This design was run with modified .lib files in place of the original ASAP7 PDK's. Gate delays, capacitances and power were changed (see the excerpt below), so these are not the results of the original ASAP7. The PDK's .lef, .gds and wire RC files are unchanged.

--- src/rtl/pcie_ss_test_seq_pkg.sv ---
// Shared types and width helpers for the PCIe subsystem unit-test sequencer.
package pcie_ss_test_seq_pkg;

  // Status index fields are stored at this fixed width and sliced to IDX_W at the top.
  localparam int MAX_IDX_W = 16;

  typedef enum logic [2:0] {
    S_IDLE    = 3'd0,
    S_SEL     = 3'd1,
    S_SETUP   = 3'd2,
    S_RUN     = 3'd3,
    S_GAP     = 3'd4,
    S_QUIESCE = 3'd5,
    S_DONE    = 3'd6
  } t_seq_state;

  typedef struct packed {
    logic                 pass;
    logic                 fail;
    logic                 timeout;
    logic [MAX_IDX_W-1:0] fail_idx;
    logic [MAX_IDX_W-1:0] num_run;
  } t_seq_status;

  function automatic int idx_w(input int num_tests);
    return (num_tests < 1) ? 1 : $clog2(num_tests + 1);
  endfunction

  function automatic int cnt_w(input int a, input int b, input int c);
    int m;
    m = a;
    m = (b > m) ? b : m;
    m = (c > m) ? c : m;
    return (m < 1) ? 1 : $clog2(m + 1);
  endfunction

endpackage

--- src/rtl/pcie_ss_test_seq_timer.sv ---
// Loadable up/down counter that saturates at both ends; shared by all timed phases.
module pcie_ss_test_seq_timer
  import pcie_ss_test_seq_pkg::*;
#(
  parameter int W = 8
) (
  input  logic         clk,
  input  logic         rst,
  input  logic         load,
  input  logic [W-1:0] load_val,
  input  logic         clr,
  input  logic         inc,
  input  logic         dec,
  output logic [W-1:0] value
);

  logic [W-1:0] value_r;

  // counter register: load beats clear beats count
  always_ff @(posedge clk) begin
    if (rst) begin
      value_r <= '0;
    end else if (load) begin
      value_r <= load_val;
    end else if (clr) begin
      value_r <= '0;
    end else if (inc && (value_r != {W{1'b1}})) begin
      value_r <= value_r + W'(1);
    end else if (dec && (value_r != {W{1'b0}})) begin
      value_r <= value_r - W'(1);
    end else begin
      value_r <= value_r;
    end
  end

  assign value = value_r;

endmodule

--- src/rtl/pcie_ss_test_sequencer.sv ---
// Runs a bank of unit-test channels one at a time: reset, enable, wait done/fail,
// settle gap and quiesce reset, with timeout, skip mask and sticky status.
module pcie_ss_test_sequencer
  import pcie_ss_test_seq_pkg::*;
#(
  parameter int NUM_TESTS      = 25,
  parameter int RST_CYCLES     = 4,
  parameter int GAP_CYCLES     = 8,
  parameter int TIMEOUT_CYCLES = 5000,
  parameter int IDX_W          = idx_w(NUM_TESTS)
) (
  input  logic                 clk,
  input  logic                 rst,
  input  logic                 start,
  input  logic [NUM_TESTS-1:0] test_mask,
  input  logic [NUM_TESTS-1:0] test_done,
  input  logic [NUM_TESTS-1:0] test_fail,
  output logic [NUM_TESTS-1:0] test_en,
  output logic                 test_rst,
  output logic [IDX_W-1:0]     cur_test,
  output logic                 busy,
  output logic                 pass,
  output logic                 fail,
  output logic                 timeout,
  output logic [IDX_W-1:0]     fail_idx,
  output logic [IDX_W-1:0]     num_run
);

  localparam int             CNT_W   = cnt_w(RST_CYCLES, GAP_CYCLES, TIMEOUT_CYCLES);
  localparam logic [CNT_W-1:0] RST_LD  = CNT_W'(RST_CYCLES);
  localparam logic [CNT_W-1:0] GAP_LD  = CNT_W'(GAP_CYCLES);
  localparam logic [CNT_W-1:0] TO_LAST = (TIMEOUT_CYCLES == 0) ? '0 : CNT_W'(TIMEOUT_CYCLES - 1);
  localparam logic [CNT_W-1:0] ONE     = CNT_W'(1);

  t_seq_state           state_r, next_state_s;
  logic [IDX_W-1:0]     idx_r, next_idx_s;
  t_seq_status          status_r, next_status_s;
  logic [NUM_TESTS-1:0] test_en_r;
  logic                 test_rst_r, busy_r;
  logic [IDX_W-1:0]     cur_test_r;
  logic [NUM_TESTS-1:0] sel_vec_s;
  logic                 sel_mask_s, sel_done_s, sel_fail_s;
  logic                 tmr_load_s, tmr_clr_s, tmr_inc_s, tmr_dec_s;
  logic [CNT_W-1:0]     tmr_load_val_s, tmr_value_s;

  function automatic logic [NUM_TESTS-1:0] idx_onehot(input logic [IDX_W-1:0] i);
    logic [NUM_TESTS-1:0] v;
    v = '0;
    for (int k = 0; k < NUM_TESTS; k++) v[k] = (i == IDX_W'(k));
    return v;
  endfunction

  pcie_ss_test_seq_timer #(.W(CNT_W)) u_timer (
    .clk      (clk),
    .rst      (rst),
    .load     (tmr_load_s),
    .load_val (tmr_load_val_s),
    .clr      (tmr_clr_s),
    .inc      (tmr_inc_s),
    .dec      (tmr_dec_s),
    .value    (tmr_value_s)
  );

  // only the current channel's mask/done/fail bits are ever looked at
  always_comb begin
    sel_vec_s  = idx_onehot(idx_r);
    sel_mask_s = |(test_mask & sel_vec_s);
    sel_done_s = |(test_done & sel_vec_s);
    sel_fail_s = |(test_fail & sel_vec_s);
  end

  // next-state, index, status and timer control
  always_comb begin
    next_state_s   = state_r;
    next_idx_s     = idx_r;
    next_status_s  = status_r;
    tmr_load_s     = 1'b0;
    tmr_load_val_s = '0;
    tmr_clr_s      = 1'b0;
    tmr_inc_s      = 1'b0;
    tmr_dec_s      = 1'b0;
    case (state_r)
      S_IDLE, S_DONE: begin
        if (start) begin
          next_status_s = '0;
          next_idx_s    = '0;
          next_state_s  = S_SEL;
        end else begin
          next_state_s  = state_r;
        end
      end
      S_SEL: begin
        if (idx_r == IDX_W'(NUM_TESTS)) begin
          next_status_s.pass = 1'b1;
          next_state_s       = S_DONE;
        end else if (!sel_mask_s) begin
          next_idx_s = idx_r + IDX_W'(1);
        end else begin
          tmr_load_s     = 1'b1;
          tmr_load_val_s = RST_LD;
          next_state_s   = S_SETUP;
        end
      end
      S_SETUP: begin
        if (tmr_value_s <= ONE) begin
          tmr_clr_s    = 1'b1;
          next_state_s = S_RUN;
        end else begin
          tmr_dec_s    = 1'b1;
        end
      end
      S_RUN: begin
        // fail wins over a same-cycle done; done wins over a same-cycle timeout
        if (sel_fail_s) begin
          next_status_s.fail     = 1'b1;
          next_status_s.fail_idx = MAX_IDX_W'(idx_r);
          next_state_s           = S_DONE;
        end else if (sel_done_s) begin
          next_status_s.num_run = status_r.num_run + MAX_IDX_W'(1);
          tmr_load_s            = 1'b1;
          tmr_load_val_s        = GAP_LD;
          next_state_s          = S_GAP;
        end else if ((TIMEOUT_CYCLES != 0) && (tmr_value_s == TO_LAST)) begin
          next_status_s.fail     = 1'b1;
          next_status_s.timeout  = 1'b1;
          next_status_s.fail_idx = MAX_IDX_W'(idx_r);
          next_state_s           = S_DONE;
        end else begin
          tmr_inc_s = 1'b1;
        end
      end
      S_GAP: begin
        if (tmr_value_s <= ONE) begin
          tmr_load_s     = 1'b1;
          tmr_load_val_s = GAP_LD;
          next_state_s   = S_QUIESCE;
        end else begin
          tmr_dec_s      = 1'b1;
        end
      end
      S_QUIESCE: begin
        if (tmr_value_s <= ONE) begin
          next_idx_s   = idx_r + IDX_W'(1);
          next_state_s = S_SEL;
        end else begin
          tmr_dec_s    = 1'b1;
        end
      end
      default: begin
        next_state_s = S_IDLE;
      end
    endcase
  end

  // state, status and registered outputs derived from the next state
  always_ff @(posedge clk) begin
    if (rst) begin
      state_r    <= S_IDLE;
      idx_r      <= '0;
      status_r   <= '0;
      test_en_r  <= '0;
      test_rst_r <= 1'b1;
      busy_r     <= 1'b0;
      cur_test_r <= '0;
    end else begin
      state_r    <= next_state_s;
      idx_r      <= next_idx_s;
      status_r   <= next_status_s;
      test_en_r  <= (next_state_s inside {S_SETUP, S_RUN, S_GAP}) ? idx_onehot(next_idx_s) : '0;
      test_rst_r <= !(next_state_s inside {S_RUN, S_GAP});
      busy_r     <= !(next_state_s inside {S_IDLE, S_DONE});
      cur_test_r <= (next_state_s == S_SETUP) ? next_idx_s : cur_test_r;
    end
  end

  assign test_en  = test_en_r;
  assign test_rst = test_rst_r;
  assign busy     = busy_r;
  assign cur_test = cur_test_r;
  assign pass     = status_r.pass;
  assign fail     = status_r.fail;
  assign timeout  = status_r.timeout;
  assign fail_idx = status_r.fail_idx[IDX_W-1:0];
  assign num_run  = status_r.num_run[IDX_W-1:0];

endmodule

--- config.mk ---
export PLATFORM = asap7
export DESIGN_NAME = pcie_ss_test_sequencer
export DESIGN_NICKNAME = d
export VERILOG_FILES = /design/src/rtl/pcie_ss_test_seq_pkg.sv /design/src/rtl/pcie_ss_test_seq_timer.sv /design/src/rtl/pcie_ss_test_sequencer.sv
export SDC_FILE = /design/constraint.sdc
export NUM_CORES = 1
export LEC_CHECK = 0
export BUFFER_PORTS_ARGS = -buffer_cell BUFx4_ASAP7_75t_R
export CAP_MARGIN = 15
export CELL_PAD_IN_SITES_DETAIL_PLACEMENT = 0
export CELL_PAD_IN_SITES_GLOBAL_PLACEMENT = 1
export CORE_ASPECT_RATIO = 1.25
export CORE_MARGIN = 1
export CORE_UTILIZATION = 46
export CORNER = WC
export DETAILED_ROUTE_END_ITERATION = 8
export PLACE_DENSITY_LB_ADDON = 0.1
export SETUP_SLACK_MARGIN = 2.0
export SKIP_CTS_REPAIR_TIMING = 1
export SLEW_MARGIN = 10
export SYNTH_ARGS = -nofsm -noshare
export SYNTH_HDL_FRONTEND = slang
export SYNTH_SLANG_ARGS = --single-unit
export WC_NLDM_LIB_FILES = /design/modified/asap7sc7p5t_AO_RVT_SS_nldm_211120.lib /design/modified/asap7sc7p5t_INVBUF_RVT_SS_nldm_220122.lib /design/modified/asap7sc7p5t_OA_RVT_SS_nldm_211120.lib /design/modified/asap7sc7p5t_SIMPLE_RVT_SS_nldm_211120.lib /design/modified/asap7sc7p5t_SEQ_RVT_SS_nldm_220123.lib
--- constraint.sdc ---
# times in ps, capacitances in fF
create_clock -name clk -period 2420 [get_ports clk]
set_clock_uncertainty 20 [all_clocks]
set_input_delay 242 -clock clk [delete_from_list [all_inputs] [get_ports clk]]
set_output_delay 242 -clock clk [all_outputs]
set_load 2 [all_outputs]
--- asap7_excerpts/config.mk ---
# From asap7/config.mk (excerpt)
# A value set with ?= is a default, which the design's own settings replace.
export DONT_USE_CELLS          = *x1p*_ASAP7* *xp*_ASAP7*
export DONT_USE_CELLS          += SDF* ICG*
export IO_PLACER_H             ?= M4
export IO_PLACER_V             ?= M5
export PLACE_DENSITY ?= 0.60
export MIN_ROUTING_LAYER       ?= M2
export MIN_CLK_ROUTING_LAYER   ?= M4
export MAX_ROUTING_LAYER       ?= M7
--- asap7_excerpts/tech.lef ---
# From asap7/lef/asap7_tech_1x_201209.lef (excerpt)
LAYER M1
  TYPE ROUTING ;
  DIRECTION VERTICAL ;
  PITCH 0.036 ;
  WIDTH 0.018 ;
END M1
LAYER M2
  TYPE ROUTING ;
  DIRECTION HORIZONTAL ;
  WIDTH 0.018 ;
  PITCH 0.045 0.036 ;
END M2
LAYER M3
  TYPE ROUTING ;
  DIRECTION VERTICAL ;
  PITCH 0.036 ;
  WIDTH 0.018 ;
END M3
LAYER M4
  TYPE ROUTING ;
  DIRECTION HORIZONTAL ;
  PITCH 0.048 ;
  WIDTH 0.024 ;
END M4
LAYER M5
  TYPE ROUTING ;
  DIRECTION VERTICAL ;
  PITCH 0.048 ;
  WIDTH 0.024 ;
END M5
LAYER M6
  TYPE ROUTING ;
  DIRECTION HORIZONTAL ;
  PITCH 0.064 ;
  WIDTH 0.032 ;
END M6
LAYER M7
  TYPE ROUTING ;
  DIRECTION VERTICAL ;
  PITCH 0.064 ;
  WIDTH 0.032 ;
  TYPE ROUTING ;
  DIRECTION VERTICAL ;
END M7
# From asap7/lef/asap7sc7p5t_28_R_1x_220121a.lef (excerpt)
SITE asap7sc7p5t
  CLASS CORE ;
  SIZE 0.054 BY 0.270 ;
END asap7sc7p5t
--- asap7_excerpts/setRC.tcl ---
# From asap7/setRC.tcl (excerpt)
# kohm/um and fF/um, for estimates until the routed wires are extracted.
set_layer_rc -layer M2 -resistance 4.62311E-02 -capacitance 1.84542E-01
set_layer_rc -layer M3 -resistance 3.63251E-02 -capacitance 1.53955E-01
set_layer_rc -layer M4 -resistance 2.03083E-02 -capacitance 1.89434E-01
set_layer_rc -layer M5 -resistance 1.93005E-02 -capacitance 1.71593E-01
set_layer_rc -layer M6 -resistance 1.18619E-02 -capacitance 1.76146E-01
set_layer_rc -layer M7 -resistance 1.25311E-02 -capacitance 1.47030E-01
set_wire_rc -signal -resistance 3.23151E-02 -capacitance 1.73323E-01
set_wire_rc -clock -resistance 5.13971E-02 -capacitance 1.44549E-01
--- asap7_excerpts/modified/cells.lib ---
/* Modified .lib (not the original ASAP7 values) */
/* An excerpt, not the whole library; the values are the modified ones that the flow read. It holds,
   for a selection of cell families, the type with the most instances after synthesis of the first
   run. Some cells of the worst setup path after synthesis of the first run are included. Some of
   that path's arcs have their delay table, with only the index points near the path's slews and
   loads. Where several tables fit an arc's edges, the slowest sets its delay; tables that set no
   delay on this path are left out. The other tables are samples, cut to their first index points.
   Units and nominal conditions, the same in each file, are given once. Everything else is left out.
   */
/* /design/modified/asap7sc7p5t_AO_RVT_SS_nldm_211120.lib (modified) */
library (asap7sc7p5t_AO_RVT_SS_nldm_211120) {
  delay_model : table_lookup;
  capacitive_load_unit (1,ff);
  leakage_power_unit : "1pW";
  time_unit : "1ps";
  voltage_unit : "1V";
  nom_voltage : 0.63;
  lu_table_template (delay_template_7x7_x1) {
    variable_1 : input_net_transition;
    variable_2 : total_output_net_capacitance;
  }
  cell (AO21x1_ASAP7_75t_R) {
    area : 0.08748;
    leakage_power () {
      value : 1132.85;
    }
    pin (Y) {
      direction : output;
      function : "(A1 * A2) + (B)";
      max_capacitance : 46.08;
    }
    pin (A1) {
      direction : input;
      capacitance : 0.499071;
      rise_capacitance : 0.499071;
      fall_capacitance : 0.491848;
    }
    pin (A2) {
      direction : input;
      capacitance : 0.512404;
      rise_capacitance : 0.512174;
      fall_capacitance : 0.512404;
    }
    pin (B) {
      direction : input;
      capacitance : 0.513267;
      rise_capacitance : 0.509581;
      fall_capacitance : 0.513267;
    }
  }
  cell (AO21x2_ASAP7_75t_R) {
    area : 0.10206;
    pin (Y) {
      direction : output;
      function : "(A1 * A2) + (B)";
      max_capacitance : 92.16;
      timing () {
        related_pin : "A1";
        timing_sense : positive_unate;
        timing_type : combinational;
        cell_fall (delay_template_7x7_x1) {
          index_1 ("20, 40, 80, 160");
          index_2 ("1.44, 2.88, 5.76");
          values ( \
            "50.8337, 57.4487, 68.2506", \
            "58.7291, 65.5309, 76.013", \
            "72.1002, 78.8897, 89.854", \
            "90.4057, 97.6008, 108.999" \
          );
        }
      }
    }
    pin (A1) {
      direction : input;
      capacitance : 0.499504;
      rise_capacitance : 0.499504;
      fall_capacitance : 0.492783;
    }
    pin (A2) {
      direction : input;
      capacitance : 0.513795;
      rise_capacitance : 0.513795;
      fall_capacitance : 0.513695;
    }
    pin (B) {
      direction : input;
      capacitance : 0.514379;
      rise_capacitance : 0.510738;
      fall_capacitance : 0.514379;
    }
  }
  cell (AO32x1_ASAP7_75t_R) {
    area : 0.11664;
    pin (Y) {
      direction : output;
      function : "(A1 * A2 * A3) + (B1 * B2)";
      max_capacitance : 46.08;
      timing () {
        related_pin : "B2";
        timing_sense : positive_unate;
        timing_type : combinational;
        when : "(A1 * A2 * !A3 * B1)";
        cell_rise (delay_template_7x7_x1) {
          index_1 ("160, 320");
          index_2 ("0.72, 1.44");
          values ( \
            "76.2031, 84.5024", \
            "97.1001, 106.247" \
          );
        }
      }
    }
    pin (A1) {
      direction : input;
      capacitance : 0.452969;
      rise_capacitance : 0.450183;
      fall_capacitance : 0.452969;
    }
    pin (A2) {
      direction : input;
      capacitance : 0.371368;
      rise_capacitance : 0.371368;
      fall_capacitance : 0.368767;
    }
    pin (A3) {
      direction : input;
      capacitance : 0.418219;
      rise_capacitance : 0.418219;
      fall_capacitance : 0.414514;
    }
    pin (B1) {
      direction : input;
      capacitance : 0.40293;
      rise_capacitance : 0.40293;
      fall_capacitance : 0.402702;
    }
    pin (B2) {
      direction : input;
      capacitance : 0.361901;
      rise_capacitance : 0.361901;
      fall_capacitance : 0.357837;
    }
  }
}
/* /design/modified/asap7sc7p5t_INVBUF_RVT_SS_nldm_220122.lib (modified) */
library (asap7sc7p5t_INVBUF_RVT_SS_nldm_211120) {
  lu_table_template (delay_template_7x7_x1) {
    variable_1 : input_net_transition;
    variable_2 : total_output_net_capacitance;
  }
  power_lut_template (power_template_7x7_x1) {
    variable_1 : input_transition_time;
    variable_2 : total_output_net_capacitance;
  }
  cell (BUFx12f_ASAP7_75t_R) {
    area : 0.26244;
    pin (Y) {
      direction : output;
      function : "A";
      max_capacitance : 368.64;
      timing () {
        related_pin : "A";
        timing_sense : positive_unate;
        timing_type : combinational;
        cell_rise (delay_template_7x7_x1) {
          index_1 ("20, 40");
          index_2 ("5.76, 11.52");
          values ( \
            "39.6876, 45.5573", \
            "49.425, 55.3489" \
          );
        }
      }
    }
    pin (A) {
      direction : input;
      capacitance : 1.80591;
      rise_capacitance : 1.80591;
      fall_capacitance : 1.8051;
    }
  }
  cell (BUFx2_ASAP7_75t_R) {
    area : 0.0729;
    leakage_power () {
      value : 1772.75;
    }
    pin (Y) {
      direction : output;
      function : "A";
      max_capacitance : 92.16;
    }
    pin (A) {
      direction : input;
      capacitance : 0.420395;
      rise_capacitance : 0.420395;
      fall_capacitance : 0.420291;
    }
  }
  cell (BUFx6f_ASAP7_75t_R) {
    area : 0.1458;
    pin (Y) {
      direction : output;
      function : "A";
      max_capacitance : 184.32;
      timing () {
        related_pin : "A";
        timing_sense : positive_unate;
        timing_type : combinational;
        cell_rise (delay_template_7x7_x1) {
          index_1 ("10, 20, 40");
          index_2 ("2.88, 5.76");
          values ( \
            "33.6531, 39.4316", \
            "39.1354, 44.7698", \
            "49.0189, 54.6174" \
          );
        }
      }
    }
    pin (A) {
      direction : input;
      capacitance : 0.928969;
      rise_capacitance : 0.928969;
      fall_capacitance : 0.927957;
    }
  }
  cell (INVx1_ASAP7_75t_R) {
    area : 0.04374;
    leakage_power () {
      value : 664.729;
    }
    pin (Y) {
      direction : output;
      function : "!A";
      max_capacitance : 46.08;
      timing () {
        related_pin : "A";
        timing_sense : negative_unate;
        timing_type : combinational;
        cell_rise (delay_template_7x7_x1) {
          index_1 ("5, 10");
          index_2 ("0.72, 1.44, 2.88");
          values ( \
            "8.34627, 12.2836, 20.0581", \
            "9.83262, 13.7971, 21.5805" \
          );
        }
      }
      internal_power () {
        related_pin : "A";
        rise_power (power_template_7x7_x1) {
          index_1 ("5, 10");
          index_2 ("0.72, 1.44");
          values ( \
            "0.097796, 0.0993057", \
            "0.0950004, 0.0971522" \
          );
        }
      }
    }
    pin (A) {
      direction : input;
      capacitance : 0.538252;
      rise_capacitance : 0.538252;
      fall_capacitance : 0.537644;
    }
  }
}
/* /design/modified/asap7sc7p5t_OA_RVT_SS_nldm_211120.lib (modified) */
library (asap7sc7p5t_OA_RVT_SS_nldm_211120) {
  lu_table_template (delay_template_7x7_x1) {
    variable_1 : input_net_transition;
    variable_2 : total_output_net_capacitance;
  }
  cell (OA21x2_ASAP7_75t_R) {
    area : 0.10206;
    leakage_power () {
      value : 2770.2;
    }
    pin (Y) {
      direction : output;
      function : "(A1 * B) + (A2 * B)";
      max_capacitance : 92.16;
      timing () {
        related_pin : "A1";
        timing_sense : positive_unate;
        timing_type : combinational;
        cell_rise (delay_template_7x7_x1) {
          index_1 ("5, 10");
          index_2 ("1.44, 2.88");
          values ( \
            "31.7072, 37.7995", \
            "33.3148, 39.4155" \
          );
        }
      }
    }
    pin (A1) {
      direction : input;
      capacitance : 0.400144;
      rise_capacitance : 0.396498;
      fall_capacitance : 0.400144;
    }
    pin (A2) {
      direction : input;
      capacitance : 0.423481;
      rise_capacitance : 0.423481;
      fall_capacitance : 0.422873;
    }
    pin (B) {
      direction : input;
      capacitance : 0.414654;
      rise_capacitance : 0.414654;
      fall_capacitance : 0.409927;
    }
  }
}
/* /design/modified/asap7sc7p5t_SIMPLE_RVT_SS_nldm_211120.lib (modified) */
library (asap7sc7p5t_SIMPLE_RVT_SS_nldm_211120) {
  lu_table_template (delay_template_7x7_x1) {
    variable_1 : input_net_transition;
    variable_2 : total_output_net_capacitance;
  }
  power_lut_template (power_template_7x7_x1) {
    variable_1 : input_transition_time;
    variable_2 : total_output_net_capacitance;
  }
  cell (AND3x1_ASAP7_75t_R) {
    area : 0.08748;
    leakage_power () {
      value : 1553.03;
    }
    pin (Y) {
      direction : output;
      function : "(A * B * C)";
      max_capacitance : 46.08;
      internal_power () {
        related_pin : "C";
        rise_power (power_template_7x7_x1) {
          index_1 ("5, 10, 20");
          index_2 ("0.72, 1.44, 2.88");
          values ( \
            "0.0831941, 0.0862857, 0.0894645", \
            "0.0812087, 0.0842315, 0.0874071", \
            "0.078443, 0.0812745, 0.0843819" \
          );
        }
      }
    }
    pin (A) {
      direction : input;
      capacitance : 0.548668;
      rise_capacitance : 0.547046;
      fall_capacitance : 0.548668;
    }
    pin (B) {
      direction : input;
      capacitance : 0.511133;
      rise_capacitance : 0.511133;
      fall_capacitance : 0.501984;
    }
    pin (C) {
      direction : input;
      capacitance : 0.510343;
      rise_capacitance : 0.510343;
      fall_capacitance : 0.499426;
    }
  }
  cell (AND5x1_ASAP7_75t_R) {
    area : 0.11664;
    pin (Y) {
      direction : output;
      function : "(A * B * C * D * E)";
      max_capacitance : 368.64;
      timing () {
        related_pin : "D";
        timing_sense : positive_unate;
        timing_type : combinational;
        cell_fall (delay_template_7x7_x1) {
          index_1 ("5, 10, 20");
          index_2 ("5.76, 11.52");
          values ( \
            "51.2929, 76.3621", \
            "52.7839, 77.8473", \
            "55.92, 81.0057" \
          );
        }
      }
    }
    pin (A) {
      direction : input;
      capacitance : 0.481024;
      rise_capacitance : 0.479277;
      fall_capacitance : 0.481024;
    }
    pin (B) {
      direction : input;
      capacitance : 0.433086;
      rise_capacitance : 0.433086;
      fall_capacitance : 0.423627;
    }
    pin (C) {
      direction : input;
      capacitance : 0.431762;
      rise_capacitance : 0.431762;
      fall_capacitance : 0.420615;
    }
    pin (D) {
      direction : input;
      capacitance : 0.431474;
      rise_capacitance : 0.431474;
      fall_capacitance : 0.420947;
    }
    pin (E) {
      direction : input;
      capacitance : 0.469494;
      rise_capacitance : 0.469494;
      fall_capacitance : 0.456673;
    }
  }
  cell (NAND2x1_ASAP7_75t_R) {
    area : 0.08748;
    leakage_power () {
      value : 1070.89;
    }
    pin (Y) {
      direction : output;
      function : "(!A) + (!B)";
      max_capacitance : 46.08;
      timing () {
        related_pin : "A";
        timing_sense : negative_unate;
        timing_type : combinational;
        cell_rise (delay_template_7x7_x1) {
          index_1 ("5, 10, 20");
          index_2 ("0.72, 1.44");
          values ( \
            "15.0962, 19.883", \
            "16.7544, 21.5823", \
            "20.3222, 25.1208" \
          );
        }
      }
    }
    pin (A) {
      direction : input;
      capacitance : 1.06363;
      rise_capacitance : 1.06363;
      fall_capacitance : 1.02628;
    }
    pin (B) {
      direction : input;
      capacitance : 1.06311;
      rise_capacitance : 1.063;
      fall_capacitance : 1.06311;
    }
  }
  cell (NOR2x1_ASAP7_75t_R) {
    area : 0.08748;
    leakage_power () {
      value : 1190.23;
    }
    pin (Y) {
      direction : output;
      function : "(!A * !B)";
      max_capacitance : 46.08;
      timing () {
        related_pin : "A";
        timing_sense : negative_unate;
        timing_type : combinational;
        cell_rise (delay_template_7x7_x1) {
          index_1 ("5, 10, 20");
          index_2 ("0.72, 1.44, 2.88");
          values ( \
            "18.407, 24.5451, 36.6874", \
            "20.5614, 26.745, 38.9372", \
            "24.2909, 30.5208, 42.7871" \
          );
        }
      }
    }
    pin (A) {
      direction : input;
      capacitance : 0.836782;
      rise_capacitance : 0.812652;
      fall_capacitance : 0.836782;
    }
    pin (B) {
      direction : input;
      capacitance : 0.850532;
      rise_capacitance : 0.850532;
      fall_capacitance : 0.848999;
    }
  }
  cell (OR3x1_ASAP7_75t_R) {
    area : 0.08748;
    leakage_power () {
      value : 1394.02;
    }
    pin (Y) {
      direction : output;
      function : "(A) + (B) + (C)";
      max_capacitance : 46.08;
      timing () {
        related_pin : "C";
        timing_sense : positive_unate;
        timing_type : combinational;
        cell_fall (delay_template_7x7_x1) {
          index_1 ("20, 40");
          index_2 ("1.44, 2.88");
          values ( \
            "54.9194, 64.4896", \
            "58.8045, 68.3419" \
          );
        }
      }
    }
    pin (A) {
      direction : input;
      capacitance : 0.52172;
      rise_capacitance : 0.52172;
      fall_capacitance : 0.521017;
    }
    pin (B) {
      direction : input;
      capacitance : 0.485358;
      rise_capacitance : 0.479094;
      fall_capacitance : 0.485358;
    }
    pin (C) {
      direction : input;
      capacitance : 0.485853;
      rise_capacitance : 0.477365;
      fall_capacitance : 0.485853;
    }
  }
  cell (OR5x1_ASAP7_75t_R) {
    area : 0.11664;
    pin (Y) {
      direction : output;
      function : "(A) + (B) + (C) + (D) + (E)";
      max_capacitance : 46.08;
      timing () {
        related_pin : "A";
        timing_sense : positive_unate;
        timing_type : combinational;
        cell_fall (delay_template_7x7_x1) {
          index_1 ("10, 20, 40");
          index_2 ("1.44, 2.88");
          values ( \
            "70.3046, 82.1757", \
            "71.9658, 83.851", \
            "76.3905, 88.2556" \
          );
        }
      }
    }
    pin (A) {
      direction : input;
      capacitance : 0.458905;
      rise_capacitance : 0.458905;
      fall_capacitance : 0.456927;
    }
    pin (B) {
      direction : input;
      capacitance : 0.413002;
      rise_capacitance : 0.407078;
      fall_capacitance : 0.413002;
    }
    pin (C) {
      direction : input;
      capacitance : 0.411534;
      rise_capacitance : 0.403822;
      fall_capacitance : 0.411534;
    }
    pin (D) {
      direction : input;
      capacitance : 0.41275;
      rise_capacitance : 0.403666;
      fall_capacitance : 0.41275;
    }
    pin (E) {
      direction : input;
      capacitance : 0.448086;
      rise_capacitance : 0.438063;
      fall_capacitance : 0.448086;
    }
  }
  cell (XNOR2x2_ASAP7_75t_R) {
    area : 0.16038;
    leakage_power () {
      value : 3509.56;
    }
    pin (Y) {
      direction : output;
      function : "(A * B) + (!A * !B)";
      max_capacitance : 92.16;
      timing () {
        related_pin : "A";
        timing_sense : positive_unate;
        timing_type : combinational;
        when : "B";
        cell_rise (delay_template_7x7_x1) {
          index_1 ("5, 10, 20");
          index_2 ("1.44, 2.88");
          values ( \
            "30.9369, 36.6463", \
            "32.2208, 37.9322", \
            "34.7512, 40.4522" \
          );
        }
      }
    }
    pin (A) {
      direction : input;
      capacitance : 0.685665;
      rise_capacitance : 0.685047;
      fall_capacitance : 0.685665;
    }
    pin (B) {
      direction : input;
      capacitance : 0.652681;
      rise_capacitance : 0.652681;
      fall_capacitance : 0.587972;
    }
  }
}
/* /design/modified/asap7sc7p5t_SEQ_RVT_SS_nldm_220123.lib (modified) */
library (asap7sc7p5t_SEQ_RVT_SS_nldm_220123) {
  lu_table_template (delay_template_7x7) {
    variable_1 : input_net_transition;
    variable_2 : total_output_net_capacitance;
  }
  power_lut_template (passive_power_template_7x1) {
    variable_1 : input_transition_time;
  }
  cell (DFFHQNx1_ASAP7_75t_R) {
    area : 0.2916;
    leakage_power () {
      value : 3998.26;
    }
    pin (QN) {
      direction : output;
      function : "IQN";
      max_capacitance : 46.08;
      timing () {
        related_pin : "CLK";
        timing_sense : non_unate;
        timing_type : rising_edge;
        cell_rise (delay_template_7x7) {
          index_1 ("5, 10, 20");
          index_2 ("0.72, 1.44");
          values ( \
            "58.5595, 65.0545", \
            "60.0954, 66.586", \
            "63.2236, 69.71" \
          );
        }
      }
    }
    pin (CLK) {
      direction : input;
      capacitance : 0.433239;
      rise_capacitance : 0.43317;
      fall_capacitance : 0.433239;
      internal_power () {
        when : "(!D * !QN)";
        fall_power (passive_power_template_7x1) {
          index_1 ("5, 10");
          values ( \
            "0.532536, 0.530055" \
          );
        }
      }
    }
    pin (D) {
      direction : input;
      capacitance : 0.508984;
      rise_capacitance : 0.508984;
      fall_capacitance : 0.503097;
    }
    ff (IQN,IQNN) {
      clocked_on : "CLK";
      next_state : "!D";
    }
  }
}
Results with the modified .lib:
-- Cells and area after synthesis of the first run, for the excerpt's cell types
- cells by type (library cell ; count ; total area (um^2)):
    INVx1 ; 69 ; 3.018
    DFFHQNx1 ; 66 ; 19.246
    AND3x1 ; 50 ; 4.374
    BUFx2 ; 38 ; 2.770
    AO21x1 ; 25 ; 2.187
    AO32x1 ; 23 ; 2.683
    NAND2x1 ; 23 ; 2.012
    OA21x2 ; 21 ; 2.143
    OR3x1 ; 21 ; 1.837
    AND5x1 ; 18 ; 2.100
    NOR2x1 ; 15 ; 1.312
    XNOR2x2 ; 7 ; 1.123
    BUFx6f ; 7 ; 1.021
    OR5x1 ; 7 ; 0.816
    BUFx12f ; 2 ; 0.525
    AO21x2 ; 1 ; 0.102
    types not in the excerpt (28) ; 186 ; 21.680
    all cells ; 579 ; 68.949

-- Cell delays on the worst setup path before layout of the first run
OpenSTA, ideal clock, no wires.
- path type: input to register
- arrival at the input port: 242.0 ps
- arcs (library cell ; arc ; edges ; input slew (ps) ; load capacitance (fF) ; arc delay (ps)):
    AND5x1 ; D->Y ; fall->fall ; 0.0 ; 1.22 ; 30.1
    AO221x1 ; C->Y ; fall->fall ; 17.1 ; 0.46 ; 56.1
    OR5x1 ; A->Y ; fall->fall ; 20.6 ; 1.51 ; 72.7
    OR3x1 ; C->Y ; fall->fall ; 37.1 ; 2.86 ; 67.7
    AO21x2 ; A1->Y ; fall->fall ; 42.1 ; 3.44 ; 68.3
    AOI211x1 ; A1->Y ; fall->rise ; 34.6 ; 6.04 ; 94.9
    AO32x1 ; B2->Y ; rise->rise ; 173.4 ; 0.93 ; 80.4
    BUFx6f ; A->Y ; rise->rise ; 35.9 ; 4.87 ; 50.8
    BUFx12f ; A->Y ; rise->rise ; 27.7 ; 5.29 ; 42.9
    AND3x2 ; C->Y ; rise->rise ; 20.7 ; 0.51 ; 36.1
- arrival time: 842.1 ps
- required time: 2375.3 ps
- slack: 1533.2 ps

Results with the modified .lib:
==> summary.md, run 1 <==
| Metric | Value |
|---|---|
| Net Count, Synth | `657` |
| Number of global-route vias before repair | `between 5000 and 6000` |
| Max VDD drop | `around 0.00095 V` |
| HPWL after DPL | `1340 um` |
| Starting DRT DRC Count | `about 120` |
| DRC viols | `0` |
| Top cell type's share of synthesized area | `between 20 and 30%` |
| Antenna cell count | `0` |
| Wire length per cell | `around 2.2 um` |
| Setup_tns | `0 ps` |
| RSZ-0062 raised after global routing | `false` |
| Share of power burned in registers | `between 30% and 40%` |
| Avg Cell Area, Syn | `about 0.12 um2` |
| Maxcap violations | `0` |
| Share of cells above drive strength 1 | `approximately 37%` |
| Final core occ | `55.2%` |
| Starting Density | `46.8%` |
| CTS tree | `done` |
| RR Endpoint | `test_en[10]` |
| Flip-flop and latch area | `19.2 um2` |
| Vert. Die Dim | `15.7 um` |
| WHS Path Cells | `1` |
| Ys async rst share | `0%` |
| Slew Viols, Final | `0` |
| R2R Path Start | `idx_r[3]` |
| Yosys cell types | `44` |
| HP Start | `num_run[0]` |
| Wl on M2 | `629 um` |
| Nets | `~740` |
| Io pins | `roughly 120` |
| Hold Path Sink | `num_run[0]` |
| Slew Limit Headroom | `34.2%` |
| Worst Hold Class | `reg -> reg` |
| Worst EP arrival | `around 1100 ps` |
| PwrDens | `1600 nW/um2` |
| Final setup viols | `0` |
| DRT antenna net count | `0` |
| Commonest non-fill, non-tap cell in the layout | `BUFx4` |
| Seq/Total Area, Yosys | `approximately 28%` |
| Biggest area consumer among synthesized cells | `DFFHQNx1` |
| Fmax | `987 MHz` |
| Worst skew pair latency | `142 ps` |
| Crit path capture type | `flip-flop` |
| Net Sw Power | `0.0433 mW` |
| DR vias/cell | `7.63` |
| Multi-input gate area | `about 42 um2` |
| Core region area | `between 100 and 150 um2` |
| Fin crit share | `a little over two fifths` |
| Die area | `203 um2` |
| Number of buffers created by CTS | `9` |
| Minimum clock period | `1013 ps` |
| FP Rows | `50` |
| Total grt overflow | `0` |
| Status | `finished clean` |
| Most frequent cells in the layout | `BUFx4 (131), INVx1 (69), DFFHQNx1 (66)` |
| Clock transition at the registers of the reported paths | `between 50 and 60 ps` |
| Die width | `13.0 um` |
| CTS root buffer | `BUFx4` |
| Adder-Cell Fraction of Synth Area | `0%` |
| Global-route wire length before repair | `about 2600 um` |
| Clock buffer depth | `2` |
| Int Pwr | `between 0.08 and 0.09 mW` |
| Switching Fraction | `approximately a third` |
| Synth Register Bits | `between 60 and 70` |
| Critical path type | `reg -> reg` |
| Post-synthesis xor/xnor area fraction | `~1.9%` |
| Post-synthesis compound-gate area fraction | `23.4%` |
| Slew @ Worst Pin | `between 200 and 250 ps` |
| Clock share of power | `between 15 and 20%` |
| WL M4 | `170 um` |
| Final Hold Viols | `0` |
| Mapped cell area | `a little under 70 um2` |
| Synthesis-to-layout area growth | `17.9%` |
| M3 WL | `between 800 and 900 um` |
| Ys Warns | `1` |
| Static Leak | `~1200 nW` |
| Final WL | `roughly 1700 um` |
| Synth Instances | `~580` |
| Tot GR Track Use | `10.0%` |
| RD Place Congestion | `roughly 0.58` |
| Largest family of logic cells by synthesized area | `simple AND/OR/NAND/NOR gates` |
| Pin count of the biggest net entering global routing | `25` |
| Crit path required time | `about 2500 ps` |
| Top cells by area, synth | `DFFHQNx1 (28%), AND3x1 (6.3%), AND4x1 (5.3%)` |
| CTS HTree Levels | `3` |
| Comb power frac | `roughly 51%` |
| Max FO, Critical Path | `24` |
| Sinks on Clock Net | `between 60 and 70` |
| R2R cell count | `9` |
| Simple-gate share of the synthesized area | `roughly a third` |
| Via count | `5824` |
| Predominant post-synthesis flop cell | `DFFHQNx1` |
| IO buf count | `122` |
| R2r setup slk | `roughly 1400 ps` |
| Crit start category | `flip-flop` |
| # fillers | `between 800 and 900` |
| Drt pass-1 iters | `4` |
[synthesized netlist by cell type, types with 9 or more instances]
| master | number |
|---|---|
| OA21x2 | 21 |
| OA211x2 | 11 |
| OR4x1 | 11 |
| AND2x2 | 30 |
| AOI22x1 | 9 |
| BUFx2 | 38 |
| OR3x1 | 21 |
| AND3x1 | 50 |
| AO32x1 | 23 |
| DFFHQNx1 | 66 |
| NOR2x1 | 15 |
| AND5x1 | 18 |
| NAND3x1 | 9 |
| AND3x2 | 12 |
| AO21x1 | 25 |
| NAND2x1 | 23 |
| AOI21x1 | 16 |
| INVx1 | 69 |
| AND4x1 | 36 |
[logic make-up after synthesis]
kind of cell	count (synthesis)
AOI/OAI and AO/OA	134
xor gates and xnor gates	8
buffers and inverters	125
DFF	66
and+or+nand+nor	246
[worst max-delay path, cell delays in order, from the launching register on]
cell      delay, ps
DFFHQNx1        160
INVx1            94
AND5x1           75
AO32x1           67
OR5x1            76
OR4x1            99
OA21x2           62
AOI211x1        104
AO32x1          162
AND3x2           65
[worst max path at each step]
| stage | start | to | cells past startpoint |
|---|---|---|---|
| 3_5_place_dp | test_done[24] | test_en[10] | 9 |
| 3_3_place_gp | test_done[24] | test_en[10] | 9 |
| 2_1_floorplan | test_done[24] | test_en[14] | 10 |
| 5_1_grt | idx_r[3] | test_en[10] | 9 |
| 4_1_cts | idx_r[3] | test_en[10] | 9 |
| 6_report | idx_r[3] | test_en[10] | 9 |
[stage by stage]
stage	instance area (um2)	worst slack, ps	std cells	hold slack, ps	total power [mW]
after floorplan	68.9	1533	579	58.0	0.104
after global placement	79.3	1431	747	61.0	0.108
after detailed placement	79.3	1422	747	62.8	0.109
after CTS	81.3	1424	763	62.7	0.130
after global routing	81.3	1383	763	66.1	0.134
final	81.3	1407	763	62.6	0.130
[state kept, by name, summed over array words and instances (netlist names)]
signal         cells
state_r            3
busy               1
pass               1
test_rst           1
fail               1
idx_r              5
test_en           25
timeout            1
u_timer.value     13
fail_idx           5
cur_test           5
num_run            5
[final cells by class]
cell class,count,share of cell area (%)
clock buffer,12,1.96
clock inverter,4,0.448
inverter,71,3.89
multi-input combinational,388,51.1
sequential,66,23.7
tap,100,3.59
timing repair buffer,122,15.3
[routing by layer]
metal	track usage [%]	share of wire [%]
M2	21.6	37
M3	20.8	49
M4	3.07	10
M5	3.20	4.3
M6	0	0
M7	0	0
[power by group through the flow]
stage               Sequential, mW  Clock, mW  Combinational (mW)
CTS                         0.0417     0.0221              0.0661
global route                0.0421     0.0230              0.0689
finish                      0.0418     0.0219              0.0662
detailed placement          0.0431          0              0.0659
floorplan                   0.0400          0              0.0635
global placement            0.0431          0              0.0654
Note: power is estimated with default switching activity, not from simulation.
==> inputs of run 2 (changes only) <==
--- a/config.mk
+++ b/config.mk
@@ -5,13 +5,14 @@
 export SDC_FILE = /design/constraint.sdc
 export NUM_CORES = 1
 export LEC_CHECK = 0
+export ABC_AREA = 1
 export BUFFER_PORTS_ARGS = -buffer_cell BUFx4_ASAP7_75t_R
 export CAP_MARGIN = 15
 export CELL_PAD_IN_SITES_DETAIL_PLACEMENT = 0
 export CELL_PAD_IN_SITES_GLOBAL_PLACEMENT = 1
 export CORE_ASPECT_RATIO = 1.25
 export CORE_MARGIN = 1
-export CORE_UTILIZATION = 46
+export CORE_UTILIZATION = 43
 export CORNER = WC
 export DETAILED_ROUTE_END_ITERATION = 8
 export PLACE_DENSITY_LB_ADDON = 0.1
==> constraint.sdc (replaced) <==
# times in ps, capacitances in fF
create_clock -name clk -period 1020 [get_ports clk]
set_clock_uncertainty 20 [all_clocks]
set_input_delay 102 -clock clk [delete_from_list [all_inputs] [get_ports clk]]
set_output_delay 102 -clock clk [all_outputs]
set_load 2 [all_outputs]
Results with the modified .lib:
==> summary.md, run 2 <==
| Metric | Value |
|---|---|
| Slew Viols, Final | `0 (unchanged)` |
| Core region area | `165 um2 (was 147 um2)` |
| Static Leak | `1270 nW (was 1160 nW)` |
| Slew Limit Headroom | `23.5% (was 34.2%)` |
| Worst EP arrival | `890 ps (was 1115 ps)` |
| Worst skew pair latency | `145 ps (was 142 ps)` |
| Global-route wire length before repair | `2650 um (was 2640 um)` |
| Share of cells above drive strength 1 | `33.3% (was 36.5%)` |
| Most common library cells after synthesis | `INVx1 (118), AND3x1 (96), DFFHQNx1 (66), NAND2x1 (66), AND2x2 (52) (was INVx1 (69), DFFHQNx1 (66), AND3x1 (50), BUFx2 (38), AND4x1 (36))` |
| DP Area | `84.7 um2 (was 79.3 um2)` |
| Final Hold Viols | `0 (unchanged)` |
| Final core occ | `52.5% (was 55.2%)` |
| Tot GR Track Use | `9.23% (was 10.0%)` |
| Fin cells | `869 (was 763)` |
| Top cell type's share of synthesized area | `26.4% (was 27.9%)` |
| Predominant post-synthesis flop cell | `DFFHQNx1 (unchanged)` |
| Final WL | `1700 um (was 1710 um)` |
| Avg Cell Area, Syn | `0.111 um2 (was 0.119 um2)` |
| RSZ-0062 raised after global routing | `false (unchanged)` |
| Mapped cell area | `72.8 um2 (was 68.9 um2)` |
| Synth Register Bits | `66 (unchanged)` |
| Pin count of the biggest net entering global routing | `22 (was 25)` |
| Synthesis-to-layout area growth | `19.2% (was 17.9%)` |
| Number of buffers created by CTS | `9 (unchanged)` |
| Cell area after layout | `86.7 um2 (was 81.3 um2)` |
| FP Rows | `53 (was 50)` |
| Maxcap violations | `0 (unchanged)` |
| Nets | `836 (was 736)` |
| Clock transition at the registers of the reported paths | `56 ps (about the same)` |
| Max VDD drop | `0.00105 V (was 0.000950 V)` |
| CTS root buffer | `BUFx4 (unchanged)` |
| # fillers | `924 (was 853)` |
| Crit start category | `flip-flop (unchanged)` |
| Commonest non-fill, non-tap cell in the layout | `BUFx4 (unchanged)` |
| Setup WS pre-CTS | `247 ps (was 1422 ps)` |
| PwrDens | `3450 nW/um2 (was 1600 nW/um2)` |
| CTS HTree Levels | `3 (unchanged)` |
| Net Count, Synth | `731 (was 657)` |
| Minimum clock period | `787 ps (was 1013 ps)` |
| Post-layout worst setup margin | `233 ps (was 1407 ps)` |
| Die width | `13.6 um (was 13.0 um)` |
| Io pins | `123 (unchanged)` |
| Crit path required time | `1123 ps (was 2522 ps)` |
| Starting Density | `44.0% (was 46.8%)` |
| Via count | `5551 (was 5824)` |
| Max FO, Critical Path | `21 (was 24)` |
| IO buf count | `122 (unchanged)` |
| Vert. Die Dim | `16.5 um (was 15.7 um)` |
| Wire length per cell | `1.96 um (was 2.24 um)` |
| Top cells by area, synth | `DFFHQNx1 (26%), AND3x1 (12%), NAND2x1 (7.9%) (was DFFHQNx1 (28%), AND3x1 (6.3%), AND4x1 (5.3%))` |
| Most frequent cells in the layout | `BUFx4 (131), INVx1 (118), AND3x1 (96) (was BUFx4 (131), INVx1 (69), DFFHQNx1 (66))` |
| Die area | `226 um2 (was 203 um2)` |
| Final hold slack | `23.9 ps (was 62.6 ps)` |
| Top-count cell post-synth | `INVx1 (unchanged)` |
| CTS tree | `done (unchanged)` |
| Critical path type | `reg -> reg (unchanged)` |
| Seq/Total Area, Yosys | `26.4% (was 27.9%)` |
| Ys Warns | `1 (unchanged)` |
| Drt pass-1 iters | `4 (unchanged)` |
| Worst Hold Class | `in -> reg (was reg -> reg)` |
| Slew @ Worst Pin | `245 ps (was 211 ps)` |
| Final setup viols | `0 (unchanged)` |
| Starting DRT DRC Count | `69 (was 123)` |
| DR vias/cell | `6.39 (was 7.63)` |
| Fin crit share | `77.2% (was 41.9%)` |
| Placed insts | `853 (was 747)` |
| DRT antenna net count | `0 (unchanged)` |
| Overall Power | `0.300 mW (was 0.130 mW)` |
| Number of global-route vias before repair | `5519 (was 5374)` |
| Setup_tns | `0 ps (unchanged)` |
| Status | `finished clean (unchanged)` |
| Total grt overflow | `0 (unchanged)` |
| Biggest area consumer among synthesized cells | `DFFHQNx1 (unchanged)` |
| HPWL after DPL | `1380 um (was 1340 um)` |
| Fmax | `1270 MHz (was 987 MHz)` |
| Sinks on Clock Net | `66 (unchanged)` |
| Clock buffer depth | `2 (unchanged)` |
| RD Place Congestion | `0.569 (was 0.582)` |
| Max reg flops | `25 (unchanged)` |
| Antenna cell count | `0 (unchanged)` |
| Yosys cell types | `36 (was 44)` |
| DRC viols | `0 (unchanged)` |
| Synth Instances | `653 (was 579)` |
| Crit path capture type | `flip-flop (unchanged)` |
| Ys async rst share | `0% (unchanged)` |
## run 2: final timing paths
check | cells past startpoint | endpoint | start | slack (ps)
min reg2reg | 1 | cur_test[2] | cur_test[2] | 52
max reg2reg | 10 | test_en[0] | idx_r[4] | 233
min | 2 | fail_idx[4] | rst | 24
max | 10 | test_en[0] | idx_r[4] | 233
## run 2: worst max-delay path: stages, from the launching register on
cell      delay, ps
DFFHQNx1        129
AND3x1          101
AND3x4           55
AOI211x1         23
NAND3x1          51
NOR2x2           52
NAND2x2          34
AND3x1           84
NAND2x2          22
OAI22x1         114
AND3x2           75
## run 2: layout make-up
class                      instances  area (um2)  share of cell area (%)
timing repair buffer             122        12.5                    14.4
clock inverter                     7        1.17                    1.34
inverter                         126        5.77                    6.66
sequential                        66        19.2                    22.2
clock buffer                       9       0.919                    1.06
tap                              106        3.09                    3.56
multi-input combinational        433        44.1                    50.8
## run 2: power by group
group	internal, mW	switching [mW]
clock network	0.0189	0.0250
logic	0.0764	0.0798
registers	0.0883	0.00982
## run 2: cell families after synthesis
family,Yosys count,synth area share (%)
AND/OR/NAND/NOR,339,45.0
flip-flops,66,26.4
XOR/XNOR,5,1.10
buffers and inverters,154,13.0
AO/OA/AOI/OAI,89,14.5
## run 2: metal layers
| metal | GRT usage, % | wire [um] |
|---|---|---|
| M6 | 0 | 0 |
| M7 | 0 | 0 |
| M5 | 3.23 | 76 |
| M2 | 18.1 | 603 |
| M3 | 20.7 | 906 |
| M4 | 2.36 | 113 |
==> inputs of run 3 (changes only) <==
==> constraint.sdc (replaced) <==
# times in ps, capacitances in fF
create_clock -name clk -period 780 [get_ports clk]
set_clock_uncertainty 20 [all_clocks]
set_input_delay 78 -clock clk [delete_from_list [all_inputs] [get_ports clk]]
set_output_delay 78 -clock clk [all_outputs]
set_load 2 [all_outputs]
Results with the modified .lib:
==> summary.md, run 3 (same netlist as run 2, synthesis figures left out) <==
| Metric | Value |
|---|---|
| Overall Power | `0.394 mW (was 0.300 mW)` |
| Nets | `839 (was 836)` |
| Crit path capture type | `flip-flop (unchanged)` |
| DR vias/cell | `6.46 (was 6.39)` |
| Vert. Die Dim | `16.5 um (unchanged)` |
| Fin crit share | `94.4% (was 77.2%)` |
| Maxcap violations | `0 (unchanged)` |
| Io pins | `123 (unchanged)` |
| R2r setup slk | `44 ps (was 233 ps)` |
| Drt pass-1 iters | `3 (was 4)` |
| Setup_tns | `0 ps (unchanged)` |
| Share of cells above drive strength 1 | `33.4% (was 33.3%)` |
| Clock transition at the registers of the reported paths | `59 ps (was 56 ps)` |
| M3 WL | `941 um (was 906 um)` |
| Worst Hold Class | `in -> reg (unchanged)` |
| Slew Limit Headroom | `50.5% (was 23.5%)` |
| Number of global-route vias before repair | `5524 (was 5519)` |
| Static Leak | `1270 nW (about the same)` |
| Setup WS pre-CTS | `20.4 ps (was 247 ps)` |
| Number of buffers created by CTS | `9 (unchanged)` |
| Critical path type | `reg -> reg (unchanged)` |
| DRT antenna net count | `0 (unchanged)` |
| Slew Viols, Final | `0 (unchanged)` |
| Tot GR Track Use | `9.34% (was 9.23%)` |
| Clock buffer depth | `2 (unchanged)` |
| WL M4 | `125 um (was 113 um)` |
| Worst EP arrival | `840 ps (was 890 ps)` |
| Commonest non-fill, non-tap cell in the layout | `BUFx4 (unchanged)` |
| Total grt overflow | `0 (unchanged)` |
| Via count | `5636 (was 5551)` |
| Status | `finished clean (unchanged)` |
| Die area | `226 um2 (unchanged)` |
| Worst skew pair latency | `145 ps (about the same)` |
| CTS tree | `done (unchanged)` |
| Wire length per cell | `1.99 um (was 1.96 um)` |
| CTS HTree Levels | `3 (unchanged)` |
| Minimum clock period | `736 ps (was 787 ps)` |
| CTS root buffer | `BUFx4 (unchanged)` |
| Crit start category | `flip-flop (unchanged)` |
| Antenna cell count | `0 (unchanged)` |
| R2R cell count | `14 (was 10)` |
| WHS Path Cells | `3 (was 2)` |
| Core region area | `165 um2 (unchanged)` |
| DRC viols | `0 (unchanged)` |
| Slew @ Worst Pin | `158 ps (was 245 ps)` |
| Flip-flop and latch area | `19.2 um2 (unchanged)` |
| PwrDens | `4530 nW/um2 (was 3450 nW/um2)` |
| Multi-input gate area | `44.2 um2 (was 44.1 um2)` |
| Max FO, Critical Path | `11 (was 21)` |
| Die width | `13.6 um (unchanged)` |
| Starting DRT DRC Count | `77 (was 69)` |
| Pin count of the biggest net entering global routing | `22 (unchanged)` |
| Starting Density | `44.0% (unchanged)` |
| Max VDD drop | `0.00133 V (was 0.00105 V)` |
| Final WL | `1740 um (was 1700 um)` |
| Global-route wire length before repair | `2660 um (was 2650 um)` |
| Fmax | `1360 MHz (was 1270 MHz)` |
| Post-layout worst setup margin | `44.0 ps (was 233 ps)` |
| FP Rows | `53 (unchanged)` |
| Wl on M2 | `596 um (was 603 um)` |
| Most frequent cells in the layout | `BUFx4 (131), INVx1 (118), AND3x1 (96) (unchanged)` |
| Max reg flops | `25 (unchanged)` |
| Crit path required time | `884 ps (was 1123 ps)` |
| Sinks on Clock Net | `66 (unchanged)` |
| Final Hold Viols | `0 (unchanged)` |
| RSZ-0062 raised after global routing | `false (unchanged)` |
| Synthesis-to-layout area growth | `19.6% (was 19.2%)` |
| RD Place Congestion | `0.600 (was 0.569)` |
| HPWL after DPL | `1420 um (was 1380 um)` |
| IO buf count | `122 (unchanged)` |
| Final setup viols | `0 (unchanged)` |
| # fillers | `991 (was 924)` |
[run 3: changes by cell type in the layout (fill, tap and decap cells not counted), sizes merged]
cell / before / now
BUF: 131 / 133
OAI22: 2 / 3
[run 3: stage by stage]
stage	instance area [um2]	instances	util (%)	hold slack (ps)
final	87.0	872	52.6	35.2
after CTS	86.8	870	52.5	-10.2
after global routing	87.0	872	52.6	24.2
after global placement	84.7	854	51.2	52.5
after detailed placement	84.7	854	51.2	53.2
after floorplan	72.8	653	-	49.6
[run 3: layout make-up]
cell class | instances | share of cell area [%]
Inverter | 126 | 6.63
Multi-Input combinational cell | 434 | 50.8
Sequential cell | 66 | 22.1
Clock buffer | 9 | 1.06
Tap cell | 106 | 3.55
Clock inverter | 7 | 1.32
Timing Repair Buffer | 124 | 14.5
[run 3: layer usage]
metal	share of wire, %	vias up	global-route usage (%)
M1	-	2310	-
M2	34	2950	17.4
M3	54	288	21.5
M4	7.2	88	2.84
M5	4.4	0	3.07
M6	0	0	0
M7	0	-	0
[run 3: final timing paths]
kind / end / startpoint
hold reg to reg: timeout / timeout
hold / removal: fail_idx[4] / rst
setup reg to reg: cur_test[0] / idx_r[4]
setup / recovery: cur_test[0] / idx_r[4]
[run 3: worst max-delay path, stage by stage (launching register included)]
cell and delay [ps]:
DFFHQNx1 125, AND3x1 100, AND2x2 64, NAND2x1 18, AND4x1 34, NAND2x2 29, NOR2x2 37, OAI21x1 46
NAND2x1 27, OAI21x1 47, INVx1 47, NAND2x2 47, INVx1 21, NAND2x1 17, AND3x1 32
[run 3: power breakdown]
part           switching, mW  leakage, nW  internal, mW
clock network         0.0325         25.8        0.0247
logic                  0.106         1030         0.101
registers             0.0129          215         0.115
